File: config.mk
export PLATFORM = asap7
export DESIGN_NAME = nvm_reader
export DESIGN_NICKNAME = d
export VERILOG_FILES = /design/src/rtl/nvm_reader.sv
export SDC_FILE = /design/constraint.sdc
export NUM_CORES = 1
export LEC_CHECK = 0
export ABC_AREA = 1
export BUFFER_PORTS_ARGS = -buffer_cell BUFx2_ASAP7_75t_R
export CAP_MARGIN = 10
export CORE_AREA = 1.5 1.5 5.6 5.8
export CORNER = TC
export CTS_BUF_LIST = BUFx4_ASAP7_75t_R
export DETAILED_ROUTE_END_ITERATION = 8
export DIE_AREA = 0 0 7.1 7.3
export PLACE_DENSITY = 0.81
export SYNTH_ARGS = -nofsm -noshare
export SYNTH_HDL_FRONTEND = slang
export SYNTH_SLANG_ARGS = --single-unit
File: constraint.sdc
# times in ps, capacitances in fF
create_clock -name CLK -period 363 [get_ports CLK]
set_input_delay 18.15 -clock CLK [delete_from_list [all_inputs] [get_ports CLK]]
set_output_delay 18.15 -clock CLK [all_outputs]
set_load 0.5 [all_outputs]
File: src/rtl/nvm_reader.sv
// nvm_reader: 32x8 read-only memory streamed out as UART-style serial frames while Read is high
// Ports: CLK clock; RST sync active-high reset; Read stream enable (level);
//        Addr word address, sampled only in LOAD/STOP; DATA serial out, idles at 1.
// Build option: define NVM_READER_PARITY_EN to insert an even-parity bit after the last data bit.
module nvm_reader #(
   parameter int ADDR_W = 5,
   parameter int DATA_W = 8
) (
   input  logic              CLK,
   input  logic              RST,
   input  logic              Read,
   input  logic [ADDR_W-1:0] Addr,
   output logic              DATA
);
   localparam int IW = $clog2(DATA_W);
   localparam logic [IW-1:0] LAST = IW'(DATA_W - 1);
   typedef enum logic [2:0] {IDLE, LOAD, START, BIT, PARITY, STOP} state_t;
`ifdef NVM_READER_PARITY_EN
   localparam state_t AFTER_BITS = PARITY;
`else
   localparam state_t AFTER_BITS = STOP;
`endif
   state_t state, state_n;
   logic [IW-1:0] idx;
   logic [DATA_W-1:0] shift;
   logic [DATA_W-1:0] mem [2**ADDR_W];
   always_comb
      for (int i = 0; i < 2**ADDR_W; i++) mem[i] = DATA_W'(2 * i);
   // STOP loops straight back to START so back-to-back frames have no idle gap
   always_comb begin
      state_n = !Read           ? IDLE :
                state == IDLE   ? LOAD :
                state == LOAD   ? START :
                state == START  ? BIT :
                state == BIT    ? (idx == LAST ? AFTER_BITS : BIT) :
                state == PARITY ? STOP : START;
   end
   // Gating on RST/Read is combinational so the line returns to mark before any edge
   always_comb begin
      DATA = (RST || !Read)    ? 1'b1 :
             state == START    ? 1'b0 :
             state == BIT      ? shift[idx] :
             state == PARITY   ? ^shift : 1'b1;
   end
   always_ff @(posedge CLK) begin
      if (RST) begin
         state <= IDLE;
         idx   <= '0;
         shift <= '0;
      end else begin
         state <= state_n;
         idx   <= state == BIT ? idx + 1'b1 : '0;
         if (Read && (state == LOAD || state == STOP)) shift <= mem[Addr];
      end
   end
endmodule

Yosys cells after proc, flatten, opt, wreduce, memory -nomap -nowiden
Memories as Yosys holds them, arrays and structs flattened. A register that Yosys moved wholly into a read port is not among the register bits.
Index checks and enable logic that the tools add are counted.
{"block": "classes", "addsub": 1, "multipliers": 0, "div": 0, "magnitude_cmp": 1, "eq_ne": 6, "shift": 0, "n_mux": 12, "n_bitwise": 3, "reduce_logical": 10}
{"operator": "3-bit equality test, second input constant", "n": 3}
{"operator": "3-bit 2-to-1 mux", "n": 3}
{"operator": "8-bit XOR reduction", "n": 1}
{"operator": "3-bit by 2-bit equality test with 1-bit output, second input constant", "n": 2}
{"operator": "1-bit 2-to-1 mux", "n": 6}
{"operator": "5-bit NOT with 6-bit output", "n": 1}
{"operator": "5-bit OR reduction", "n": 1}
{"operator": "3-bit by 4-bit less-than comparator with 1-bit output, second input constant", "n": 1}
{"operator": "2-bit 2-to-1 mux", "n": 2}
{"operator": "2-bit OR reduction", "n": 2}
{"operator": "3-bit by 1-bit adder with 3-bit output, second input constant", "n": 1}
{"operator": "1-bit binary-select mux with 3-bit select", "n": 1}
{"operator": "3-bit by 1-bit equality test with 1-bit output, second input constant", "n": 1}
{"operator": "3-bit zero test", "n": 1}
{"operator": "3-bit OR reduction", "n": 1}
{"operator": "1-bit logical OR", "n": 2}
{"operator": "1-bit NOT", "n": 2}
{"operator": "1-bit logical AND", "n": 1}
{"operator": "1-bit zero test", "n": 1}
{"block": "totals", "ff_bits": 6, "latch_bits": 0, "ramBits": 0, "rom_bits": 256, "in_bits": 8, "out_inout_bits": 1, "word_cells": 38, "memories": 1}
{"memory": "(no name shown)", "depth": 32, "width": 8, "read_ports": 1, "rd_clocked_by_memory_dff": 1, "wr": 0, "line": "53", "rtl": "if (Read && (state == LOAD || state == STOP)) shift <= mem[Addr];"}

Logic depth before layout (Yosys ltp)
Gate-level depths: netlist (run 1).
{"block": "depth", "word_depth": 6, "mapped_depth": 8, "ltp_nobuf": 7}

Worst setup path after synthesis (run 1)
No wires, ideal clock.
{"block": "synth_path", "kind": "register to register", "from": "register state[1]", "to": "register idx[2]", "setup_ps": 18.8, "t_arrival_ps": 166.3, "required_ps": 344.2, "setup_slack_ps": 177.9, "stages_incl_launch_ff": 6, "path_buffers": 0, "period_less_slack_ps": 185.1, "path_cell_list": "DFFHQNx1 -> INVx1 -> NAND2x2 -> NOR2x1 -> AND2x2 -> AND3x4"}
{"block": "synth_via", "elab_chain_cells": 3}
{"item": "start: declaration", "line": "23", "rtl": "state_t state, state_n;"}
{"item": "start signal: assignment", "line": "51", "rtl": "state <= state_n;"}
{"item": "3-bit by 2-bit equality test with 1-bit output", "line": "52", "rtl": "idx <= state == BIT ? idx + 1'b1 : '0;"}
{"item": "1-bit NOT (no source line)"}
{"item": "2-bit OR reduction (no source line)"}
{"item": "end signal: assignment", "line": "52"}
{"item": "end: declaration", "line": "24", "rtl": "logic [IW-1:0] idx;"}
Every way passes these cells.
A chain may end at the register's enable or synchronous reset.

Worst setup path in the final report (run 1)
{"block": "layout_path", "from": "register idx[0]", "to": "output port DATA"}
{"block": "layout_via", "elab_chain_cells": 5}
{"item": "1-bit binary-select mux with 3-bit select", "line": "42", "rtl": "state == BIT ? shift[idx] :"}
{"item": "1-bit 2-to-1 mux (implied by the code)", "line": "42"}
{"item": "1-bit 2-to-1 mux", "line": "42"}
{"item": "1-bit 2-to-1 mux", "line": "41", "rtl": "state == START ? 1'b0 :"}
{"item": "1-bit 2-to-1 mux", "line": "40", "rtl": "DATA = (RST || !Read) ? 1'b1 :"}
{"item": "end: declaration", "line": "13", "rtl": "output logic DATA"}
Every way passes these cells. The select of a mux whose other input is x is not followed.

==> flow_summary.json, run 1 <==
{
  "status": "complete, no violations",
  "cts-root-buf": "BUFx4",
  "cts_inserted_buffers": 3,
  "ys_ff_latch": 11,
  "yosysTopAreaCell": "DFFHQNx1",
  "cts_setup_buffers": 0,
  "finClkSkew_ps": 2.22,
  "rrSetupSlack_ps": 156,
  "fill_cells": 93,
  "synthDominantCellAreaShare_pct": 33.8,
  "cts_resized": 0,
  "worst_ep_required_time_ps": 345,
  "pin_count": 9,
  "netlist_area_um2": 9.49,
  "grt_usage_pct": 3.75,
  "min_period_ps": 276,
  "rows": 15,
  "synth_area_per_cell_um2": 0.123,
  "critPathLaunchType": "flip-flop",
  "ys_seq_area_share_pct": 33.8,
  "rsz0062_at_grt": "false",
  "hold_viol": 0,
  "slew_headroom_pct": 72.4,
  "core_area_um2": 16.4,
  "num_antenna_cells": 0,
  "syn_nets": 85,
  "synth_area_leaders": "DFFHQNx1, NAND2x1, NOR2x1",
  "routedWlPerCell_um": 1.15,
  "timing.setup.tns_ps": 0,
  "layout.cells.non_filler": 117,
  "fin_crit_sh_pct": 76.0,
  "worstSkewPairLatency_ps": 48,
  "fin_nets": 96,
  "die_h_um": 7.30,
  "initial_core_util_pct": 57.9,
  "arrival_ps": 258,
  "die_w_um": 7.10,
  "grt_pass1_wl_um": 238,
  "place_congestion": 0.486,
  "worstMarginPinSlew_ps": 88.2,
  "crit_fanout": 7,
  "cts_tree": "done",
  "routed-via-count": 602,
  "slew_viol_final": 0,
  "htree_levels": 1,
  "clockBufferDepth": 2,
  "firstDrtPassIters": 2,
  "synth_cells": 77,
  "max_freq_mhz": 3620,
  "grt_overflow": 0,
  "routed_via_density": 5.15,
  "grt_pass1_vias": 652,
  "post-route-util_pct": 67.2,
  "total_power_uw": 76.3,
  "p_per_area_nw_per_um2": 6920,
  "dpl.hpwl_um": 113,
  "area_growth_pct": 16.1,
  "hp-class": "input pin to flip-flop",
  "yosysUniqueCellTypes": 23,
  "drv_cap": 0,
  "drc": 0,
  "cts_sinks": 11,
  "die-area_um2": 51.8,
  "setup_viol": 0,
  "placed_cells": 113,
  "cts.clk_slew.worst_paths_ps": 17,
  "ys_warn_count": 1,
  "finalWirelength_um": 135,
  "worstSetupPathType": "flip-flop to primary output",
  "port-buffer-count": 8,
  "p_leak_uw": 0.0101,
  "crit_path_end_kind": "primary output",
  "drive_gt1_share_pct": 35.6,
  "postCtsHoldBufs": 0,
  "ir_worst_vdd_mv": 2.52,
  "grt_max_degree": 11,
  "drt_iter0_markers": 14,
  "ant_nets": 0
}
[routing by layer]
layer	global-route usage [%]	vias to the layer above	wire [um]
M1	-	255	-
M2	5.85	313	46
M3	8.07	26	69
M4	3.08	8	14
M5	1.36	0	5
M6	0	0	0
M7	0	-	0
[Yosys cell counts]
| master | number |
|---|---|
| XOR2x1 | 1 |
| XNOR2x2 | 1 |
| INVx2 | 1 |
| NAND2x2 | 2 |
| AND2x2 | 4 |
| OA21x2 | 1 |
| OA211x2 | 3 |
| DFFHQNx1 | 11 |
| OR3x1 | 1 |
| XOR2x2 | 1 |
| OAI21x1 | 3 |
| AND3x4 | 1 |
| AOI21x1 | 3 |
| NOR3x1 | 1 |
| AND3x2 | 1 |
| AO21x1 | 4 |
| NOR2x1 | 7 |
| BUFx6f | 2 |
| AND2x4 | 3 |
| INVx3 | 1 |
| NAND2x1 | 9 |
| AND3x1 | 3 |
| INVx1 | 13 |
[power by group]
part	leakage, uW	switching (uW)	total (uW)	internal [uW]
clock	0.000409	12.8	28.4	15.5
sequential	0.00243	1.13	38.5	37.4
combinational	0.00726	4.66	9.43	4.76
total	0.0101	18.6	76.3	57.6
[critical path, stage by stage, from the launching register on]
cell and delay, ps:
DFFHQNx1 86, INVx3 21, NAND2x1 17, NAND2x1 11
AOI21x1 14, OAI21x1 12, AOI21x1 19, NAND2x2 10
BUFx2 19
[cells in the final DEF, fill, tap and decap left out, drive strengths merged]
cell type	n
INV	16
AND2	7
DFFHQN	11
OA211	3
XNOR2	1
AO21	4
BUF	11
NAND2	11
AOI21	3
AND3	5
OR3	1
OA21	1
NOR2	7
OAI21	3
XOR2	2
NOR3	1
[worst paths after layout]
kind | depth (start not counted) | start | end
min | 3 | Addr[0] | shift[1]
max reg2reg | 5 | state[0] | shift[1]
min reg2reg | 2 | state[2] | state[0]
max | 8 | idx[0] | DATA
[stage by stage]
stage / hold slack, ps / setup slack, ps / cell area, um^2
after global routing: 6.65 / 78.9 / 11.0
after floorplan: 43.0 / 178 / 9.49
after detailed placement: 60.0 / 142 / 10.7
final: 6.40 / 87.0 / 11.0
after global placement: 59.8 / 145 / 10.7
after CTS: 6.40 / 87.4 / 11.0
[state kept, by name, summed over array words and instances (netlist names)]
name   cells
shift      5
idx        3
state      3
[area by class of cell]
cell class                      instances  area (um^2)  area share (%)
Inverter                               15        0.700            6.35
Timing Repair Buffer                    8        0.583            5.29
Tap cell                               30        0.875            7.94
Sequential cell                        11         3.21            29.1
Clock inverter                          1       0.0583           0.529
Clock buffer                            3        0.306            2.78
Multi-Input combinational cell         49         5.29            48.0
[cell families (layout without fill, tap and decap cells)]
kind of cell / after synthesis / after routing / synth area share [%]
compound gates: 14 / 14 / 15.8
xor+xnor: 3 / 3 / 5.22
buf+inv: 17 / 27 / 10.4
flops: 11 / 11 / 33.8
simple gates: 32 / 32 / 34.7
(Power assumes the default switching activity.)
==> run 2, diff against run 1 <==
--- a/config.mk
+++ b/config.mk
@@ -8,12 +8,12 @@
 export ABC_AREA = 1
 export BUFFER_PORTS_ARGS = -buffer_cell BUFx2_ASAP7_75t_R
 export CAP_MARGIN = 10
-export CORE_AREA = 1.5 1.5 5.6 5.8
+export CORE_MARGIN = 1.5
+export CORE_UTILIZATION = 53
 export CORNER = TC
 export CTS_BUF_LIST = BUFx4_ASAP7_75t_R
 export DETAILED_ROUTE_END_ITERATION = 8
-export DIE_AREA = 0 0 7.1 7.3
-export PLACE_DENSITY = 0.81
+export PLACE_DENSITY = 0.78
 export SYNTH_ARGS = -nofsm -noshare
 export SYNTH_HDL_FRONTEND = slang
 export SYNTH_SLANG_ARGS = --single-unit
==> constraint.sdc (replaced) <==
# times in ps, capacitances in fF
create_clock -name CLK -period 250 [get_ports CLK]
set_input_delay 12.5 -clock CLK [delete_from_list [all_inputs] [get_ports CLK]]
set_output_delay 12.5 -clock CLK [all_outputs]
set_load 0.5 [all_outputs]
==> run 2 against run 1 <==
Against the previous run:
- the run now ends with negative setup slack unresolved
- first-iteration DRC count is 71% lower
- highest routed layer unchanged
- global-route usage is 0.12 points higher
- sequential cell count stayed put
==> flow_summary.json, run 2 (same netlist as run 1, synthesis figures left out) <==
{
  "layout_commonest_cell": "INVx1",
  "drt_iter0_markers": 4,
  "placed_cells": 113,
  "postPlaceCellArea_um2": 10.7,
  "drc": 0,
  "worstSkewPairLatency_ps": 48,
  "critPathMaxStageDelay_ps": 78,
  "violations": "negative setup slack",
  "area_growth_pct": 18.7,
  "die-area_um2": 52.3,
  "ant_nets": 0,
  "clockBufferDepth": 2,
  "die_h_um": 7.23,
  "max_freq_mhz": 3870,
  "crit_fanout": 6,
  "cts_sinks": 11,
  "finalWirelength_um": 134,
  "ir_worst_vdd_mv": 2.89,
  "num_antenna_cells": 0,
  "grt_usage_pct": 3.87,
  "routedWlPerCell_um": 1.13,
  "htree_levels": 1,
  "p_per_area_nw_per_um2": 10300,
  "slew_viol_final": 0,
  "layout.cells.non_filler": 119,
  "fin_nets": 98,
  "wl_m3_um": 66,
  "arrival_ps": 246,
  "total_power_uw": 116,
  "place_congestion": 0.484,
  "routed-via-count": 596,
  "grt_max_degree": 11,
  "hp-start": "Addr[0]",
  "p_leak_uw": 0.0107,
  "fin_hold_ws_ps": 2.45,
  "cts_inserted_buffers": 3,
  "status": "complete, but fails checks",
  "drv_cap": 0,
  "initial_core_util_pct": 55.6,
  "top_register": "shift",
  "rows": 15,
  "worst_ep_required_time_ps": 238,
  "core_area_um2": 17.1,
  "wirelength_m2_um": 48,
  "grt_pass1_vias": 623,
  "worstMarginPinSlew_ps": 86.2,
  "largest_reg_flops": 5,
  "crit_chain": "BUFx3, NOR3x1, AOI21x1, OAI21x1, AOI21x1, NAND2x2, BUFx3",
  "crit_start": "idx[0]",
  "dpl.hpwl_um": 104,
  "mostFrequentLayoutCells": "INVx1, DFFHQNx1, NAND2x1, NOR2x1, BUFx2",
  "m4_length_um": 10,
  "routed.top_layer": "M5",
  "grt_pass1_wl_um": 247,
  "slew_headroom_pct": 73.1,
  "post-route-util_pct": 66.1,
  "setup_viol": 1,
  "cpMaxStageDelayCell": "DFFHQNx2",
  "routed_via_density": 5.01,
  "rr_startpoint": "state[0]",
  "pin_count": 9,
  "crit_path_end_kind": "primary output",
  "grt_overflow": 0,
  "cts_tree": "done",
  "reg_top3": "shift (5), idx (3), state (3)",
  "cts.clk_slew.worst_paths_ps": 16,
  "critPathLaunchType": "flip-flop",
  "worstSetupPathType": "flip-flop to primary output",
  "finClkSkew_ps": 1.52,
  "die_w_um": 7.23,
  "cts-root-buf": "BUFx4",
  "fill_cells": 90,
  "min_period_ps": 258,
  "fin_crit_sh_pct": 103,
  "drive_gt1_share_pct": 38.2,
  "firstDrtPassIters": 2,
  "finalWorstSetupSlack_ps": -8.50,
  "hp-class": "input pin to flip-flop",
  "port-buffer-count": 8,
  "fin_area_um2": 11.3,
  "hold_viol": 0,
  "rsz0062_at_grt": "true"
}
[run 2: cell types whose count changed in the layout (fill, tap and decap cells not counted), sizes merged]
| cell | change |
|---|---|
| INV | -1 |
| BUF | +3 |
[run 2: metal layers]
metal | up-vias | global-route usage, %
M7 | - | 0
M6 | 0 | 0
M5 | 0 | 2.89
M4 | 9 | 1.54
M3 | 23 | 7.60
M2 | 305 | 7.06
M1 | 259 | -
[run 2: path summary, 6_finish.rpt]
kind                   end  slack, ps  cells after the start
setup / recovery      DATA         -8                      7
hold / removal    shift[1]          2                      3
setup reg to reg  shift[1]         45                      5
hold reg to reg   state[0]         77                      2
[run 2: repair_timing]
action / 4_1_cts / 5_1_grt
hold endpoints to repair: 0 / 0
resized for setup: 2 / 0
endpoints found under the setup margin: 1 / 1
setup buffers: 2 / 0
hold buffers: 0 / 0
pin swaps: 0 / 0
[run 2: cell type report]
class,instances,area (um^2),share of cell area [%]
tap,30,0.875,7.76
inverter,15,0.700,6.21
clock buffer,4,0.408,3.62
timing repair buffer,10,0.773,6.86
sequential,11,3.22,28.6
multi-input combinational,49,5.29,47.0
[run 2: power by group]
part / total (uW) / internal, uW / leakage, uW / switching, uW
sequential: 55.9 / 54.3 / 0.00248 / 1.60
clock: 46.6 / 28.5 / 0.000477 / 18.0
combinational: 13.8 / 7.00 / 0.00774 / 6.78
[run 2: stage by stage]
step,TNS (ps),setup WS (ps)
2_1_floorplan,0,64.9
3_3_place_gp,0,37.8
3_5_place_dp,0,35.7
4_1_cts,-7.74,-7.74
5_1_grt,-17.2,-17.2
6_report,-8.50,-8.50
[run 2: worst max-delay path: cells and delay by family, from the launching register on]
family | cells | cell delay, ps
and+or+nand+nor | 2 | 28
DFF | 1 | 78
AOI/OAI and AO/OA | 3 | 45
buffers and inverters | 2 | 46
==> run 3, diff against run 2 <==
--- a/config.mk
+++ b/config.mk
@@ -14,6 +14,7 @@
 export CTS_BUF_LIST = BUFx4_ASAP7_75t_R
 export DETAILED_ROUTE_END_ITERATION = 8
 export PLACE_DENSITY = 0.78
+export SKIP_LAST_GASP = 1
 export SYNTH_ARGS = -nofsm -noshare
 export SYNTH_HDL_FRONTEND = slang
 export SYNTH_SLANG_ARGS = --single-unit
==> run 3 against run 2 <==
Against the previous run:
- the flow still finishes with violations (negative setup slack)
- clock power about the same
- worst hold slack unchanged
- power about the same
- via count unchanged
- register-to-register slack about the same
- sequential share of layout area about the same
- cell count unchanged
- final area decreased by 0.13%
- fmax decreased by 0.36%
- combinational power about the same
- sequential power about the same
- critical path depth unchanged
- largest cell class unchanged
==> flow_summary.json, run 3 (same netlist as run 1, synthesis figures left out) <==
{
  "drv_cap": 0,
  "routed_via_density": 5.01,
  "cts_sinks": 11,
  "setup_viol": 1,
  "post-route-util_pct": 66.0,
  "core_area_um2": 17.1,
  "crit_path_end_kind": "primary output",
  "ir_worst_vdd_mv": 2.91,
  "clockBufferDepth": 2,
  "rsz0062_at_grt": "true",
  "layout_commonest_cell": "INVx1",
  "grt_usage_pct": 3.87,
  "layout.cells.non_filler": 119,
  "place_ws_ps": 35.7,
  "worstSetupPathType": "flip-flop to primary output",
  "hold_viol": 0,
  "finClkSkew_ps": 1.45,
  "crit_fanout": 6,
  "place_congestion": 0.484,
  "grt_pass1_vias": 623,
  "area_growth_pct": 18.6,
  "cts_inserted_buffers": 3,
  "pin_count": 9,
  "finalWirelength_um": 135,
  "fin_nets": 98,
  "die_h_um": 7.23,
  "critPathLaunchType": "flip-flop",
  "p_leak_uw": 0.0106,
  "cts_tree": "done",
  "slew_headroom_pct": 73.1,
  "cts.clk_slew.worst_paths_ps": 16,
  "drive_gt1_share_pct": 38.2,
  "slew_viol_final": 0,
  "routedWlPerCell_um": 1.13,
  "grt_pass1_wl_um": 247,
  "worstMarginPinSlew_ps": 86.2,
  "htree_levels": 1,
  "dpl.hpwl_um": 104,
  "drt_iter0_markers": 4,
  "worstSkewPairLatency_ps": 48,
  "grt_overflow": 0,
  "largest_reg_flops": 5,
  "top_register": "shift",
  "postCtsHoldBufs": 0,
  "min_period_ps": 259,
  "status": "complete, but fails checks",
  "initial_core_util_pct": 55.6,
  "rows": 15,
  "hp-class": "input pin to flip-flop",
  "violations": "negative setup slack",
  "placed_cells": 113,
  "port-buffer-count": 8,
  "die-area_um2": 52.3,
  "cts-root-buf": "BUFx4",
  "die_w_um": 7.23,
  "ant_nets": 0,
  "total_power_uw": 116,
  "arrival_ps": 247,
  "drc": 0,
  "firstDrtPassIters": 2,
  "p_per_area_nw_per_um2": 10300,
  "mostFrequentLayoutCells": "INVx1, DFFHQNx1, NAND2x1, BUFx2, NOR2x1",
  "grt_max_degree": 11,
  "fin_crit_sh_pct": 104,
  "worst_ep_required_time_ps": 238,
  "rrSetupSlack_ps": 45,
  "num_antenna_cells": 0,
  "reg_top3": "shift (5), idx (3), state (3)",
  "routed-via-count": 596,
  "max_freq_mhz": 3850,
  "finalWorstSetupSlack_ps": -9.44
}
[run 3: changes by cell type in the layout (fill, tap and decap cells not counted)]
| cell | previous run | this run |
|---|---|---|
| BUFx2 | 7 | 8 |
| BUFx3 | 3 | 2 |
[run 3: final timing paths]
check,from,depth (start not counted),to
setup / recovery,idx[0],7,DATA
hold / removal,Addr[0],3,shift[1]
setup reg to reg,state[0],5,shift[1]
hold reg to reg,state[2],2,state[0]
[run 3: stage by stage]
step | hold WS (ps) | TNS (ps) | instance area (um^2)
6_report | 2.45 | -9.44 | 11.3
5_1_grt | 1.82 | -18.2 | 11.3
4_1_cts | 1.73 | -8.83 | 11.3
3_5_place_dp | 54.5 | 0 | 10.7
3_3_place_gp | 54.2 | 0 | 10.7
2_1_floorplan | 37.3 | 0 | 9.49
[run 3: per-layer routing]
layer / vias up / global-route usage [%] / routed length (um) / share of wire, %
M2: 305 / 7.06 / 48 / 36
M5: 0 / 2.89 / 8 / 5.9
M4: 9 / 1.54 / 10 / 7.4
M3: 23 / 7.60 / 67 / 50
M7: - / 0 / 0 / 0
M6: 0 / 0 / 0 / 0
M1: 259 / - / - / -
[run 3: layout make-up]
class / instances / area, um^2
Tap cell: 30 / 0.875
Timing Repair Buffer: 10 / 0.758
Clock buffer: 4 / 0.408
Inverter: 15 / 0.700
Multi-Input combinational cell: 49 / 5.29
Fill cell: 91 / 5.80
Sequential cell: 11 / 3.22
[run 3: what timing repair did]
| action | in CTS | in global routing |
|---|---|---|
| gates resized for setup | 1 | 0 |
| setup buffers | 2 | 0 |
| setup endpoints to repair | 1 | 1 |
[run 3: power breakdown]
part / internal [uW] / switching (uW) / leakage, uW
combinational: 6.98 / 6.77 / 0.00767
clock: 28.5 / 18.1 / 0.000477
sequential: 54.3 / 1.60 / 0.00248
total: 89.8 / 26.4 / 0.0106
[run 3: worst max-delay path: stages (launching register included)]
cell	delay, ps
DFFHQNx2	78
BUFx3	29
NOR3x1	15
AOI21x1	13
OAI21x1	16
AOI21x1	16
NAND2x2	13
BUFx2	18
